`config.mk`:
```
export PLATFORM = asap7
export DESIGN_NAME = valet_retrieval_ctrl
export DESIGN_NICKNAME = d
export VERILOG_FILES = /design/src/rtl/valet_retrieval_ctrl.sv
export SDC_FILE = /design/constraint.sdc
export NUM_CORES = 1
export LEC_CHECK = 0
export ABC_AREA = 1
export BUFFER_PORTS_ARGS = -buffer_cell BUFx4_ASAP7_75t_R
export CORE_UTILIZATION = 48
export CORNER = TC
export DETAILED_ROUTE_END_ITERATION = 6
export HOLD_SLACK_MARGIN = 12.0
export PLACE_DENSITY = 0.77
export SLEW_MARGIN = 5
export SYNTH_ARGS = -nofsm -noshare
export SYNTH_HDL_FRONTEND = slang
export SYNTH_SLANG_ARGS = --single-unit
export TNS_END_PERCENT = 30
```
`constraint.sdc`:
```
# times in ps, capacitances in fF
create_clock -name clk -period 230 [get_ports clk]
set_input_delay 69 -clock clk [delete_from_list [all_inputs] [get_ports clk]]
set_output_delay 69 -clock clk [all_outputs]
set_load 2 [all_outputs]
```
`src/rtl/valet_retrieval_ctrl.sv`:
```
// Valet retrieval controller: pulls one car record from the parking lot FIFO and presents it to the customer.
// Optional statistics outputs are enabled with `define VALET_RETRIEVAL_STATS_EN.
module valet_retrieval_ctrl #(
    parameter int DATA_WIDTH = 16,
    parameter int MAX_WAIT   = 15
) (
    input  logic                  clk,
    input  logic                  reset_n,
    input  logic                  retrieve_en,
    input  logic                  fifo_empty,
    input  logic                  fifo_cooldown,
    output logic                  fifo_rd_en,
    input  logic [DATA_WIDTH-1:0] fifo_data,
    output logic                  car_valid,
    output logic [DATA_WIDTH-1:0] car_data,
    input  logic                  car_ready,
    output logic                  unclaimed
`ifdef VALET_RETRIEVAL_STATS_EN
    ,
    output logic [15:0]           delivered_count,
    output logic [15:0]           unclaimed_count
`endif
);

    localparam logic [7:0] WAIT_LOAD = 8'(MAX_WAIT);

    typedef enum logic [1:0] {
        IDLE    = 2'd0,
        FETCH   = 2'd1,
        LATCH   = 2'd2,
        PRESENT = 2'd3
    } state_t;

    state_t     state;
    state_t     state_nxt;
    logic       armed;
    logic [7:0] wait_cnt;
    logic       accept;
    logic       timeout;

    assign accept  = (state == PRESENT) && car_ready;
    assign timeout = (state == PRESENT) && !car_ready && (wait_cnt == 8'd0);

    always_ff @(posedge clk or negedge reset_n) begin
        if (!reset_n) begin
            state <= IDLE;
        end else begin
            state <= state_nxt;
        end
    end

    // armed holds off the first fetch until one full edge after reset release
    always_comb begin
        state_nxt = state;
        case (state)
            IDLE:    if (armed && retrieve_en && !fifo_empty && !fifo_cooldown) state_nxt = FETCH;
            FETCH:   state_nxt = LATCH;
            LATCH:   state_nxt = PRESENT;
            PRESENT: if (accept || timeout) state_nxt = IDLE;
            default: state_nxt = IDLE;
        endcase
    end

    always_comb begin
        fifo_rd_en = 1'b0;
        car_valid  = 1'b0;
        case (state)
            FETCH:   fifo_rd_en = 1'b1;
            PRESENT: car_valid  = 1'b1;
            default: ;
        endcase
    end

    always_ff @(posedge clk or negedge reset_n) begin
        if (!reset_n) begin
            armed     <= 1'b0;
            wait_cnt  <= 8'd0;
            car_data  <= '0;
            unclaimed <= 1'b0;
        end else begin
            armed     <= 1'b1;
            unclaimed <= timeout;
            if (state == LATCH) begin
                car_data <= fifo_data;
                wait_cnt <= WAIT_LOAD;
            end else if ((state == PRESENT) && !accept && (wait_cnt != 8'd0)) begin
                wait_cnt <= wait_cnt - 8'd1;
            end
        end
    end

`ifdef VALET_RETRIEVAL_STATS_EN
    function automatic logic [15:0] sat_inc(input logic [15:0] v);
        return (v == 16'hFFFF) ? v : v + 16'd1;
    endfunction

    always_ff @(posedge clk or negedge reset_n) begin
        if (!reset_n) begin
            delivered_count <= 16'd0;
            unclaimed_count <= 16'd0;
        end else begin
            if (accept)  delivered_count <= sat_inc(delivered_count);
            if (timeout) unclaimed_count <= sat_inc(unclaimed_count);
        end
    end
`endif

endmodule

```
Word level (Yosys, flattened, before mapping)
Index checks and enable logic that the tools add are counted.
{ "word_totals": {"register_bits": 28, "output_inout_bits": 19, "in_bits": 22, "word_cells": 36} }
{ "classes": {"addsub": 1, "eq_ne": 5, "n_mux": 7, "reduce_logical": 18} }
{ "ops": {"columns": ["operator", "count"], "rows": [
  ["$mux W8", 2],
  ["$logic_and A1 B1 Y1", 8],
  ["$logic_not A8 Y1", 1],
  ["$pmux W2 S4", 1],
  ["$reduce_bool A8 Y1", 1],
  ["$sub A8 B1 Y8 const B", 1],
  ["$eq A2 B2 Y1 const B", 2],
  ["$logic_not A1 Y1", 4],
  ["$mux W2", 2],
  ["$eq A2 B1 Y1 const B", 1],
  ["$logic_not A2 Y1", 1],
  ["$mux W1", 2],
  ["$ne A2 B1 Y1 const B", 1],
  ["$ne A2 B2 Y1 const B", 1],
  ["$reduce_and A2 Y1", 1],
  ["$reduce_bool A2 Y1", 1],
  ["$logic_or A1 B1 Y1", 1]
]} }

Logic depth before layout (Yosys ltp)
Gate-level depths: netlist of the first run.
{ "depth": {"word_depth": 7, "depth_mapped": 6, "ltp_nobuf": 6} }

Least setup slack after synthesis of the first run
No wires, ideal clock.
{ "synth_path": {"path_kind": "flip-flop to flip-flop", "startpoint": "register wait_cnt[0]", "endpoint": "register wait_cnt[5]", "setup_time_ps": 28.4, "n_path_buf": 0, "synth_period_minus_slack_ps": 241.5, "t_arrival_ps": 213.1, "stages_incl_launch_ff": 6, "required_ps": 201.6, "path_slack_ps": -11.5, "path_cell_list": "DFFASRHQNx1 -> NAND2x2 -> NOR2x2 -> AOI21x1 -> OAI21x1 -> OAI21x1"} }
{ "synth_between": {"elab_chain_cells": 3, "elab_cells_between_ends": 6, "classes_between": "add/sub (1); mux (2); reduce/logical (3)"} }
{ "synth_lines": {"columns": ["item", "line", "rtl"], "rows": [
  ["start, declared", "37", "logic [7:0] wait_cnt;"],
  ["start signal, assigned", "87", "wait_cnt <= wait_cnt - 8'd1;"],
  ["$sub A8 B1 Y8 / $reduce_bool A8 Y1 (equally long branches)", "87, 86", null],
  ["$mux W8 / $logic_and A1 B1 Y1 (equally long branches)", "86", "end else if ((state == PRESENT) && !accept && (wait_cnt != 8'd0)) begin"],
  ["$mux W8 / $reduce_bool A2 Y1 (equally long branches)", null, null]
]} }
Several ways; a longest one is shown, not always the timed one. The select of a mux whose other input is x is not followed.
A chain may end at the register's enable or synchronous reset.

Worst setup path in the final report of the first run
{ "layout_path": {"startpoint": "register state[0]", "endpoint": "output car_valid"} }
{ "layout_between": {"elab_chain_cells": 2} }
{ "layout_lines": {"columns": ["item", "line", "rtl"], "rows": [
  ["start, declared", "34", "state_t state;"],
  ["start signal, assigned", "48", "state <= state_nxt;"],
  ["$eq A2 B2 Y1", "67", "case (state)"],
  ["$mux W1", "67", null],
  ["end, declared", "14", "output logic car_valid,"]
]} }
Every way passes these cells.

==> results of run 1 <==
## per-layer routing
metal | vias up | GRT usage, %
M4 | 20 | 2.50
M7 | - | 0
M1 | 564 | -
M2 | 762 | 14.3
M3 | 82 | 14.3
M5 | 0 | 2.56
M6 | 0 | 0
## per-stage QoR
stage          instance area [um^2]  hold WS (ps)
2_1_floorplan                  21.5          47.8
5_1_grt                        29.3          17.0
3_5_place_dp                   27.2          63.3
6_report                       29.3          19.0
3_3_place_gp                   27.2          61.8
4_1_cts                        28.6          18.7
## worst paths after layout
check                           depth (start not counted)     startpoint           end  slack [ps]
worst min-delay path                                    1        reset_n   wait_cnt[5]          19
worst max register to register                          8       state[0]   wait_cnt[1]          -3
worst min register to register                          1    wait_cnt[7]   wait_cnt[7]          60
worst max-delay path                                    3       state[0]     car_valid         -26
max in group asynchronous                               1        reset_n  car_data[13]         187
min in group clk                                        2  fifo_data[11]  car_data[11]          36
## cells in the final DEF, fill, tap and decap left out
| cell type | instances |
|---|---|
| XOR2x2_ASAP7_75t_R | 1 |
| BUFx6f_ASAP7_75t_R | 4 |
| BUFx2_ASAP7_75t_R | 3 |
| AO31x2_ASAP7_75t_R | 1 |
| AOI21x1_ASAP7_75t_R | 7 |
| AOI211x1_ASAP7_75t_R | 1 |
| BUFx3_ASAP7_75t_R | 18 |
| INVx3_ASAP7_75t_R | 1 |
| AND2x2_ASAP7_75t_R | 5 |
| NAND2x2_ASAP7_75t_R | 4 |
| AO21x1_ASAP7_75t_R | 16 |
| NAND2x1_ASAP7_75t_R | 5 |
| INVx1_ASAP7_75t_R | 23 |
| OR4x1_ASAP7_75t_R | 1 |
| AND2x4_ASAP7_75t_R | 1 |
| OAI21x1_ASAP7_75t_R | 10 |
| BUFx12f_ASAP7_75t_R | 1 |
| DFFASRHQNx1_ASAP7_75t_R | 28 |
| BUFx4_ASAP7_75t_R | 22 |
| TIEHIx1_ASAP7_75t_R | 29 |
| AND3x1_ASAP7_75t_R | 1 |
| NOR2x1_ASAP7_75t_R | 18 |
| NOR2x2_ASAP7_75t_R | 3 |
| XNOR2x2_ASAP7_75t_R | 2 |
| OR3x1_ASAP7_75t_R | 1 |
| BUFx4f_ASAP7_75t_R | 16 |
| INVx2_ASAP7_75t_R | 2 |
## registers in the layout, summed over array words and instances (netlist names)
name and cells:
state 2, armed 1, car_data 16, unclaimed 1
wait_cnt 8
## cell usage after synthesis
cell type,count,area share (%)
OAI21x1_ASAP7_75t_R,10,5.8
TIEHIx1_ASAP7_75t_R,1,0.22
AO31x2_ASAP7_75t_R,1,1.2
BUFx6f_ASAP7_75t_R,2,1.4
AOI211x1_ASAP7_75t_R,1,0.86
NOR2x1_ASAP7_75t_R,19,8.2
AO21x1_ASAP7_75t_R,16,6.9
NOR2x2_ASAP7_75t_R,2,1.4
AND3x1_ASAP7_75t_R,1,0.43
XOR2x2_ASAP7_75t_R,1,0.79
INVx1_ASAP7_75t_R,25,5.4
AOI21x1_ASAP7_75t_R,7,4.0
NAND2x1_ASAP7_75t_R,6,2.6
OR4x1_ASAP7_75t_R,1,0.50
XNOR2x2_ASAP7_75t_R,2,1.6
BUFx2_ASAP7_75t_R,3,1.1
DFFASRHQNx1_ASAP7_75t_R,28,52
AND2x2_ASAP7_75t_R,6,2.6
OR3x1_ASAP7_75t_R,1,0.43
NAND2x2_ASAP7_75t_R,3,2.2
## power by group
part           internal (mW)  total (mW)  switching (mW)
clock network         0.0155      0.0588          0.0432
logic                  0.256       0.488           0.232
registers              0.213       0.254          0.0414
total                  0.484       0.801           0.317
## timing repair
action,4_1_cts,5_1_grt
gates resized for setup,22,8
setup buffers,8,5
gates cloned,0,1
setup endpoints to repair,18,36
pin swaps,1,3
## kinds of logic (layout without fill, tap and decap cells)
group,count (synthesis),after routing
AO/OA/AOI/OAI,35,35
XOR/XNOR,3,3
buffers and inverters,30,90
flip-flops,28,28
other,1,29
AND/OR/NAND/NOR,39,39
## critical path, delay by kind of cell, from the launching register on
family,cells,cell delay (ps)
buffers and inverters,2,46
AND/OR/NAND/NOR,1,14
flip-flops,1,74
## final cells by class
cell class | count | area share [%]
flip-flops and latches | 28 | 36.2
multi-input cells | 77 | 27.8
repair buffers | 61 | 22.3
well taps | 46 | 4.57
tie cells | 29 | 4.32
inverters | 25 | 3.83
clock buffers | 3 | 0.746
clock inverters | 1 | 0.249
==> flow_summary.ini, run 1 <==
[timing]
timing.final.setup_violations = 11
rsz_0062_raised_after_global_routing = true
hold_violation_total_from_the_final_report = 0
max_slew.worst_pin.slew_ps = 72.6
worst_slew_margin_rel_pct = 77.3
setup-tns-final_ps = -65.9
report.final.slew_viol_count = 0
finalCriticalPeriod_ps = 256
fin_ws_ps = -25.7
final.period_utilization_pct = 111
final.setup_skew_ps = 5.06
max_clock_freq_mhz = 3910

[route]
avgViaCountPerCell = 5.29
routed-via-count = 1428
drc = 0
drt-initial-drc-count = 38
drt-wirelength-per-cell_um = 1.42
detailed_routing_iterations_pass_1 = 4
ant_nets = 0
totalWireLength_um = 384
top_layer = M5
wl_m2_um = 134
m3WireLength_um = 191
m4_length_um = 37

[power]
power_density_mw_per_mm2 = 27300
vdd_ir_drop_max_mv = 11.3
design_power_total_uw = 801
total_leakage_power_nw = 21.6

[global_route]
pin_count_of_the_biggest_net_entering_global_routing = 39
groute.usage.overall_pct = 6.88
grt_pass1_wl_um = 628
overflow_after_grt = 0
number_of_global_route_vias_before_repair = 1409

[cells_and_area]
post_route_cells_drive_above_1_share_pct = 37.5
syn2layout_area_growth_pct = 44.8
fin_nets = 247
finalCoreUtilization_pct = 73.5
num_antenna_cells = 0
fin_cells = 270
multiInputGateArea_um2 = 8.16
fillCellCount = 191
area.sequential_um2 = 10.6

[worst_hold_path]
hold_path_class = in -> async

[clock_tree]
cts_hold_buf = 0
cts_made_buffers = 3
htree_levels = 1
cts-root-to-sink-buffers = 2
worst_setup_hold_path_clk_slew_ps = 47
cts_root_buffer = BUFx2_ASAP7_75t_R
insertion_delay_ps = 52
clkSinkCount = 28
cts_tree = done

[floorplanning]
floorplan.die.width_um = 8.50
initial_utilization_pct = 50.8
row_count = 23
floorplan.die.height_um = 8.50
core_area_um2 = 39.9
ios = 41
die_area_um2 = 72.2

[worst_setup_path]
crit_fanout = 2
slowest_delay_ps = 74
crit_path_start_kind = register
slowest_stage = DFFASRHQNx1_ASAP7_75t_R
cp_data_arrival_time_ps = 187
cp_data_required_time_ps = 161
cp-end-kind = output port
cp_cell_sequence = BUFx3 -> NOR2x2 -> BUFx6f
crit_type = reg -> out

[placed_design]
routabilityCongestion = 0.528
dp_hpwl_um = 279
buffer_ports.inserted = 40
place_worst_setup_slack_ps = 10.8
placed_cell_count = 253

[logic_synthesis]
synth_compound_area_share_pct = 18.7
synth_xor_xnor_area_share_pct = 2.38
synth.yosys.seq_area_share_pct = 52.4
yosysWarningCount = 1
synth_fa_ha_area_share_pct = 0
synthesis.area_um2 = 20.3
netlist-cell-type-count = 20
post_syn_instances = 136
synth-simple-area-share_pct = 18.4
dominant_combinational_cell_family_by_area_after_synthesis = compound AO/OA/AOI/OAI gates
synthesis.area_per_instance_um2 = 0.149
yosys_register_bits = 28

[status]
outcome = finished with violations
failed_checks = negative setup slack

[job]
drv_cap = 0
Note: power is estimated with default switching activity, not from simulation.
==> inputs of run 2 (changes only) <==
--- a/config.mk
+++ b/config.mk
@@ -5,13 +5,14 @@
 export SDC_FILE = /design/constraint.sdc
 export NUM_CORES = 1
 export LEC_CHECK = 0
-export ABC_AREA = 1
+export ABC_AREA = 0
 export BUFFER_PORTS_ARGS = -buffer_cell BUFx4_ASAP7_75t_R
-export CORE_UTILIZATION = 48
+export CORE_UTILIZATION = 47
 export CORNER = TC
 export DETAILED_ROUTE_END_ITERATION = 6
 export HOLD_SLACK_MARGIN = 12.0
-export PLACE_DENSITY = 0.77
+export PLACE_DENSITY = 0.76
+export SETUP_SLACK_MARGIN = 40.0
 export SLEW_MARGIN = 5
 export SYNTH_ARGS = -nofsm -noshare
 export SYNTH_HDL_FRONTEND = slang
==> flow_summary.ini, run 2 <==
[status]
outcome = finished with violations
failed_checks = negative setup slack

[cells_and_area]
post_route_cells_drive_above_1_share_pct = 41.2
largest-register = car_data
syn2layout_area_growth_pct = 54.0
layout.cells.most_common_list = 29 x TIEHIx1_ASAP7_75t_R, 28 x DFFASRHQNx1_ASAP7_75t_R, 21 x BUFx4_ASAP7_75t_R
fillCellCount = 194
largest_reg_flops = 16
fin_cells = 272
largestRegisters = car_data (16), wait_cnt (8), state (2)
fin_nets = 250
final_common_cell = TIEHIx1_ASAP7_75t_R
num_antenna_cells = 0

[placed_design]
buffer_ports.inserted = 40
place_worst_setup_slack_ps = -4.59
placed_cell_count = 253
dp_hpwl_um = 304
routabilityCongestion = 0.500

[route]
detailed_routing_iterations_pass_1 = 3
drc = 0
m4_length_um = 48
drt-wirelength-per-cell_um = 1.67
totalWireLength_um = 454
ant_nets = 0
avgViaCountPerCell = 5.96
routed-via-count = 1620
drt-initial-drc-count = 22
wl_m2_um = 148
m3WireLength_um = 236

[clock_tree]
cts-root-to-sink-buffers = 2
htree_levels = 1
insertion_delay_ps = 50
cts_made_buffers = 3
cts_tree = done
clkSinkCount = 28
worst_setup_hold_path_clk_slew_ps = 44
cts_root_buffer = BUFx2_ASAP7_75t_R
cts_hold_buf = 0

[logic_synthesis]
top_reg_cell_synth = DFFASRHQNx1_ASAP7_75t_R
synth.yosys.seq_area_share_pct = 54.9
synth_top_area_share_pct = 54.9
post-synth-top-count-cell = DFFASRHQNx1_ASAP7_75t_R
synthesis.area_per_instance_um2 = 0.145
synth_top_cells_by_count = 28 x DFFASRHQNx1_ASAP7_75t_R, 24 x INVx1_ASAP7_75t_R, 18 x AND3x1_ASAP7_75t_R, 18 x AO21x1_ASAP7_75t_R, 7 x OR3x1_ASAP7_75t_R
fraction_of_registers_with_async_set_or_reset_after_synthesis_pct = 100
cells_taking_the_most_area_after_synthesis = DFFASRHQNx1_ASAP7_75t_R 55%, AND3x1_ASAP7_75t_R 8.1%, AO21x1_ASAP7_75t_R 8.1%
post_syn_instances = 133
netlist-cell-type-count = 26
synthesis.area_um2 = 19.3
yosysWarningCount = 1
synth.largest_area_cell = DFFASRHQNx1_ASAP7_75t_R
yosys_register_bits = 28

[worst_setup_path]
crit_fanout = 3
crit_type = reg -> out
crit_path_start_kind = register
r2r_start = state[0]
cp-end-kind = output port
cp_data_arrival_time_ps = 193
worstRegToRegCells = 6
worstReg2RegEnd = wait_cnt[4]
cp_data_required_time_ps = 161
r2r_setup_slack_ps = -16

[timing]
final.setup_skew_ps = 5.10
timing.final.setup_violations = 9
max_slew.worst_pin.slew_ps = 70.5
hold_worst_slack_ps = 19.1
hold_violation_total_from_the_final_report = 0
final.period_utilization_pct = 114
rsz_0062_raised_after_global_routing = true
worst_slew_margin_rel_pct = 78.0
finalCriticalPeriod_ps = 262
report.final.slew_viol_count = 0
max_clock_freq_mhz = 3820
fin_ws_ps = -31.8

[global_route]
pin_count_of_the_biggest_net_entering_global_routing = 29
number_of_global_route_vias_before_repair = 1542
grt_pass1_wl_um = 685
overflow_after_grt = 0
groute.usage.overall_pct = 7.77

[floorplanning]
die_area_um2 = 70.8
row_count = 23
core_area_um2 = 39.6
floorplan.die.width_um = 8.42
initial_utilization_pct = 48.9
floorplan.die.height_um = 8.42
ios = 41

[power]
design_power_total_uw = 766
power_density_mw_per_mm2 = 25700
total_leakage_power_nw = 23.9
vdd_ir_drop_max_mv = 9.81

[job]
drv_cap = 0

[worst_hold_path]
hold_path_class = in -> async
-- run 2: critical path, cell delays in order (launching register included) --
cell,delay (ps)
DFFASRHQNx1_ASAP7_75t_R,72
BUFx3_ASAP7_75t_R,29
AND2x4_ASAP7_75t_R,23
BUFx6f_ASAP7_75t_R,17
-- run 2: where the power goes --
part	switching [mW]	total, mW	internal [mW]
clock network	0.0395	0.0532	0.0137
registers	0.0209	0.221	0.200
logic	0.221	0.492	0.271
total	0.282	0.766	0.484
-- run 2: worst max-delay path by stage --
stage                        to         from  slack [ps]
detailed placement  wait_cnt[2]    car_ready          -5
CTS                   car_valid     state[0]         -28
finish               fifo_rd_en     state[1]         -32
global route         fifo_rd_en     state[1]         -37
floorplan           wait_cnt[2]  wait_cnt[1]          11
global placement    wait_cnt[2]    car_ready          -2
-- run 2: area by class of cell --
cell class / count / area, um^2 / share of cell area (%)
multi-input combinational: 73 / 7.42 / 24.9
inverter: 25 / 1.21 / 4.06
clock buffer: 3 / 0.219 / 0.734
sequential: 28 / 10.6 / 35.6
tie: 29 / 1.27 / 4.26
tap: 46 / 1.34 / 4.50
timing repair buffer: 68 / 7.71 / 25.9
-- run 2: kinds of logic after synthesis --
group	after synthesis	synth area share [%]
flip-flops	28	54.9
AO/OA/AOI/OAI	28	13.9
AND/OR/NAND/NOR	44	21.4
XOR/XNOR	1	0.829
buffers and inverters	31	8.82
other	1	0.226
-- run 2: routing by layer --
| metal | up-vias | track usage, % | share of wire, % |
|---|---|---|---|
| M4 | 24 | 2.34 | 11 |
| M3 | 124 | 16.9 | 52 |
| M1 | 597 | - | - |
| M5 | 0 | 2.96 | 4.4 |
| M2 | 875 | 15.8 | 33 |
| M6 | 0 | 0 | 0 |
| M7 | - | 0 | 0 |
-- run 2: repair_timing --
| item | 4_1_cts | 5_1_grt |
|---|---|---|
| gates cloned | 0 | 2 |
| resized for setup | 31 | 20 |
| pin swaps | 19 | 17 |
| setup buffers | 8 | 6 |
| setup endpoints to repair | 46 | 46 |
-- run 2: metrics by stage --
step	util (%)	area [um^2]	setup TNS, ps
floorplan	-	20.8	0
global placement	67.2	26.6	-3.14
detailed placement	67.2	26.6	-8.96
CTS	71.8	28.4	-77.1
global route	75.3	29.8	-153
finish	75.3	29.8	-122
==> inputs of run 3 (changes only) <==
--- a/config.mk
+++ b/config.mk
@@ -7,11 +7,12 @@
 export LEC_CHECK = 0
 export ABC_AREA = 0
 export BUFFER_PORTS_ARGS = -buffer_cell BUFx4_ASAP7_75t_R
-export CORE_UTILIZATION = 47
+export CORE_UTILIZATION = 49
 export CORNER = TC
+export CTS_BUF_LIST = BUFx2_ASAP7_75t_R
 export DETAILED_ROUTE_END_ITERATION = 6
 export HOLD_SLACK_MARGIN = 12.0
-export PLACE_DENSITY = 0.76
+export PLACE_DENSITY = 0.79
 export SETUP_SLACK_MARGIN = 40.0
 export SLEW_MARGIN = 5
 export SYNTH_ARGS = -nofsm -noshare
==> flow_summary.ini, run 3 (synthesized netlist as in run 2, its figures left out) <==
[route]
avgViaCountPerCell = 5.77
drt-wirelength-per-cell_um = 1.60
drt-initial-drc-count = 63
ant_nets = 0
drc = 0
detailed_routing_iterations_pass_1 = 2
totalWireLength_um = 434
routed-via-count = 1563

[power]
power_switching_share_pct = 38.2
power_density_mw_per_mm2 = 24600
power.share.combinational_pct = 61.7
netSwitchingPower_uw = 273
vdd_ir_drop_max_mv = 8.06
total_leakage_power_nw = 22.9
seqPwrFrac_pct = 30.3
clock_power_share_pct = 8.0
total_internal_power_uw = 443

[worst_setup_path]
slowest_stage = DFFASRHQNx1_ASAP7_75t_R
slowest_delay_ps = 72
crit_path_start_kind = register
timing.critical_path.max_delay_family = flip-flops
cp_data_required_time_ps = 161
cp_cell_sequence = BUFx3 -> INVx2 -> AND2x4 -> BUFx6f
cp-end-kind = output port
crit_fanout = 2
crit_type = reg -> out
critical_path.n_buffers_inverters = 3
cp_data_arrival_time_ps = 196
r2r_setup_slack_ps = -32

[global_route]
groute.usage.overall_pct = 7.70
overflow_after_grt = 0
number_of_global_route_vias_before_repair = 1541
pin_count_of_the_biggest_net_entering_global_routing = 29
grt_pass1_wl_um = 669

[placed_design]
dp_hpwl_um = 309
placement.cell_area_um2 = 26.7
routabilityCongestion = 0.486
place_worst_setup_slack_ps = -5.90
buffer_ports.inserted = 40

[floorplanning]
initial_utilization_pct = 52.5
die_area_um2 = 68.6
core_area_um2 = 36.9
floorplan.die.height_um = 8.28
floorplan.die.width_um = 8.28
ios = 41
row_count = 22

[timing]
report.final.slew_viol_count = 0
worst_slew_margin_rel_pct = 77.9
fin_ws_ps = -34.5
setup-tns-final_ps = -240
final.setup_skew_ps = 5.45
rsz_0062_raised_after_global_routing = true
final.period_utilization_pct = 115
max_clock_freq_mhz = 3780
hold_violation_total_from_the_final_report = 0
finalCriticalPeriod_ps = 265
max_slew.worst_pin.slew_ps = 70.7
timing.final.setup_violations = 12

[cells_and_area]
fin_nets = 250
fillCellCount = 178
syn2layout_area_growth_pct = 50.2
post_route_cells_drive_above_1_share_pct = 39.2
layout.cell_area.non_filler_um2 = 29.1
final_common_cell = TIEHIx1_ASAP7_75t_R
largest-register = car_data
largestRegisters = car_data (16), wait_cnt (8), state (2)
num_antenna_cells = 0
largest_reg_flops = 16
finalCoreUtilization_pct = 78.8
layout.cells.most_common_list = 29 x TIEHIx1_ASAP7_75t_R, 28 x DFFASRHQNx1_ASAP7_75t_R, 22 x BUFx3_ASAP7_75t_R

[status]
outcome = finished with violations
failed_checks = negative setup slack

[clock_tree]
worst_setup_hold_path_clk_slew_ps = 47
cts_tree = done
clkSinkCount = 28
cts_root_buffer = BUFx2_ASAP7_75t_R
cts-root-to-sink-buffers = 2
htree_levels = 1
insertion_delay_ps = 52
cts_made_buffers = 3

[worst_hold_path]
hold_path_class = in -> async

[job]
drv_cap = 0
## run 3: power groups by stage
stage / clock network, mW / registers (mW) / logic [mW]
finish: 0.0570 / 0.217 / 0.442
global route: 0.0609 / 0.219 / 0.460
CTS: 0.0575 / 0.216 / 0.403
detailed placement: 0 / 0.223 / 0.351
global placement: 0 / 0.223 / 0.346
floorplan: 0 / 0.225 / 0.238
## run 3: worst paths after layout
path	cells past startpoint	startpoint	to
min in group clk	3	fifo_data[7]	car_data[7]
max in group asynchronous	1	reset_n	wait_cnt[2]
worst min register to register	2	car_data[3]	car_data[3]
worst max-delay path	4	state[0]	fifo_rd_en
worst max register to register	7	state[0]	wait_cnt[4]
worst min-delay path	1	reset_n	wait_cnt[3]
## run 3: through the flow
stage / instances / total power, mW / hold slack [ps]
finish: 271 / 0.716 / 18.2
global route: 271 / 0.740 / 16.2
CTS: 264 / 0.677 / 19.4
detailed placement: 253 / 0.574 / 69.6
global placement: 253 / 0.569 / 69.8
floorplan: 161 / 0.463 / 47.8
## run 3: area by class of cell
class	count	area (um^2)	area share, %
Sequential cell	28	10.6	36.5
Multi-Input combinational cell	75	7.46	25.7
Timing Repair Buffer	66	6.98	24.0
Tap cell	44	1.28	4.42
Tie cell	29	1.27	4.37
Inverter	25	1.17	4.01
Clock buffer	3	0.219	0.753
Clock inverter	1	0.0583	0.201
## run 3: what timing repair did
item	CTS	global route
gates cloned	0	2
resized for setup	27	10
endpoints found under the setup margin	46	46
hold buffers	0	0
setup buffers	7	5
pin swaps	12	10
## run 3: worst register-to-register path: stages, from the launching register on
cell and delay (ps):
DFFASRHQNx1_ASAP7_75t_R 72, BUFx3_ASAP7_75t_R 27, BUFx3_ASAP7_75t_R 18, BUFx6f_ASAP7_75t_R 17
NOR3x1_ASAP7_75t_R 15, AND4x2_ASAP7_75t_R 42, AND4x1_ASAP7_75t_R 33, OA21x2_ASAP7_75t_R 23
## run 3: layer usage
layer	vias up	routed length [um]	global-route usage, %
M3	99	215	16.1
M1	601	-	-
M4	29	41	2.07
M7	-	0	0
M2	834	145	15.0
M6	0	0	0
M5	0	31	4.47
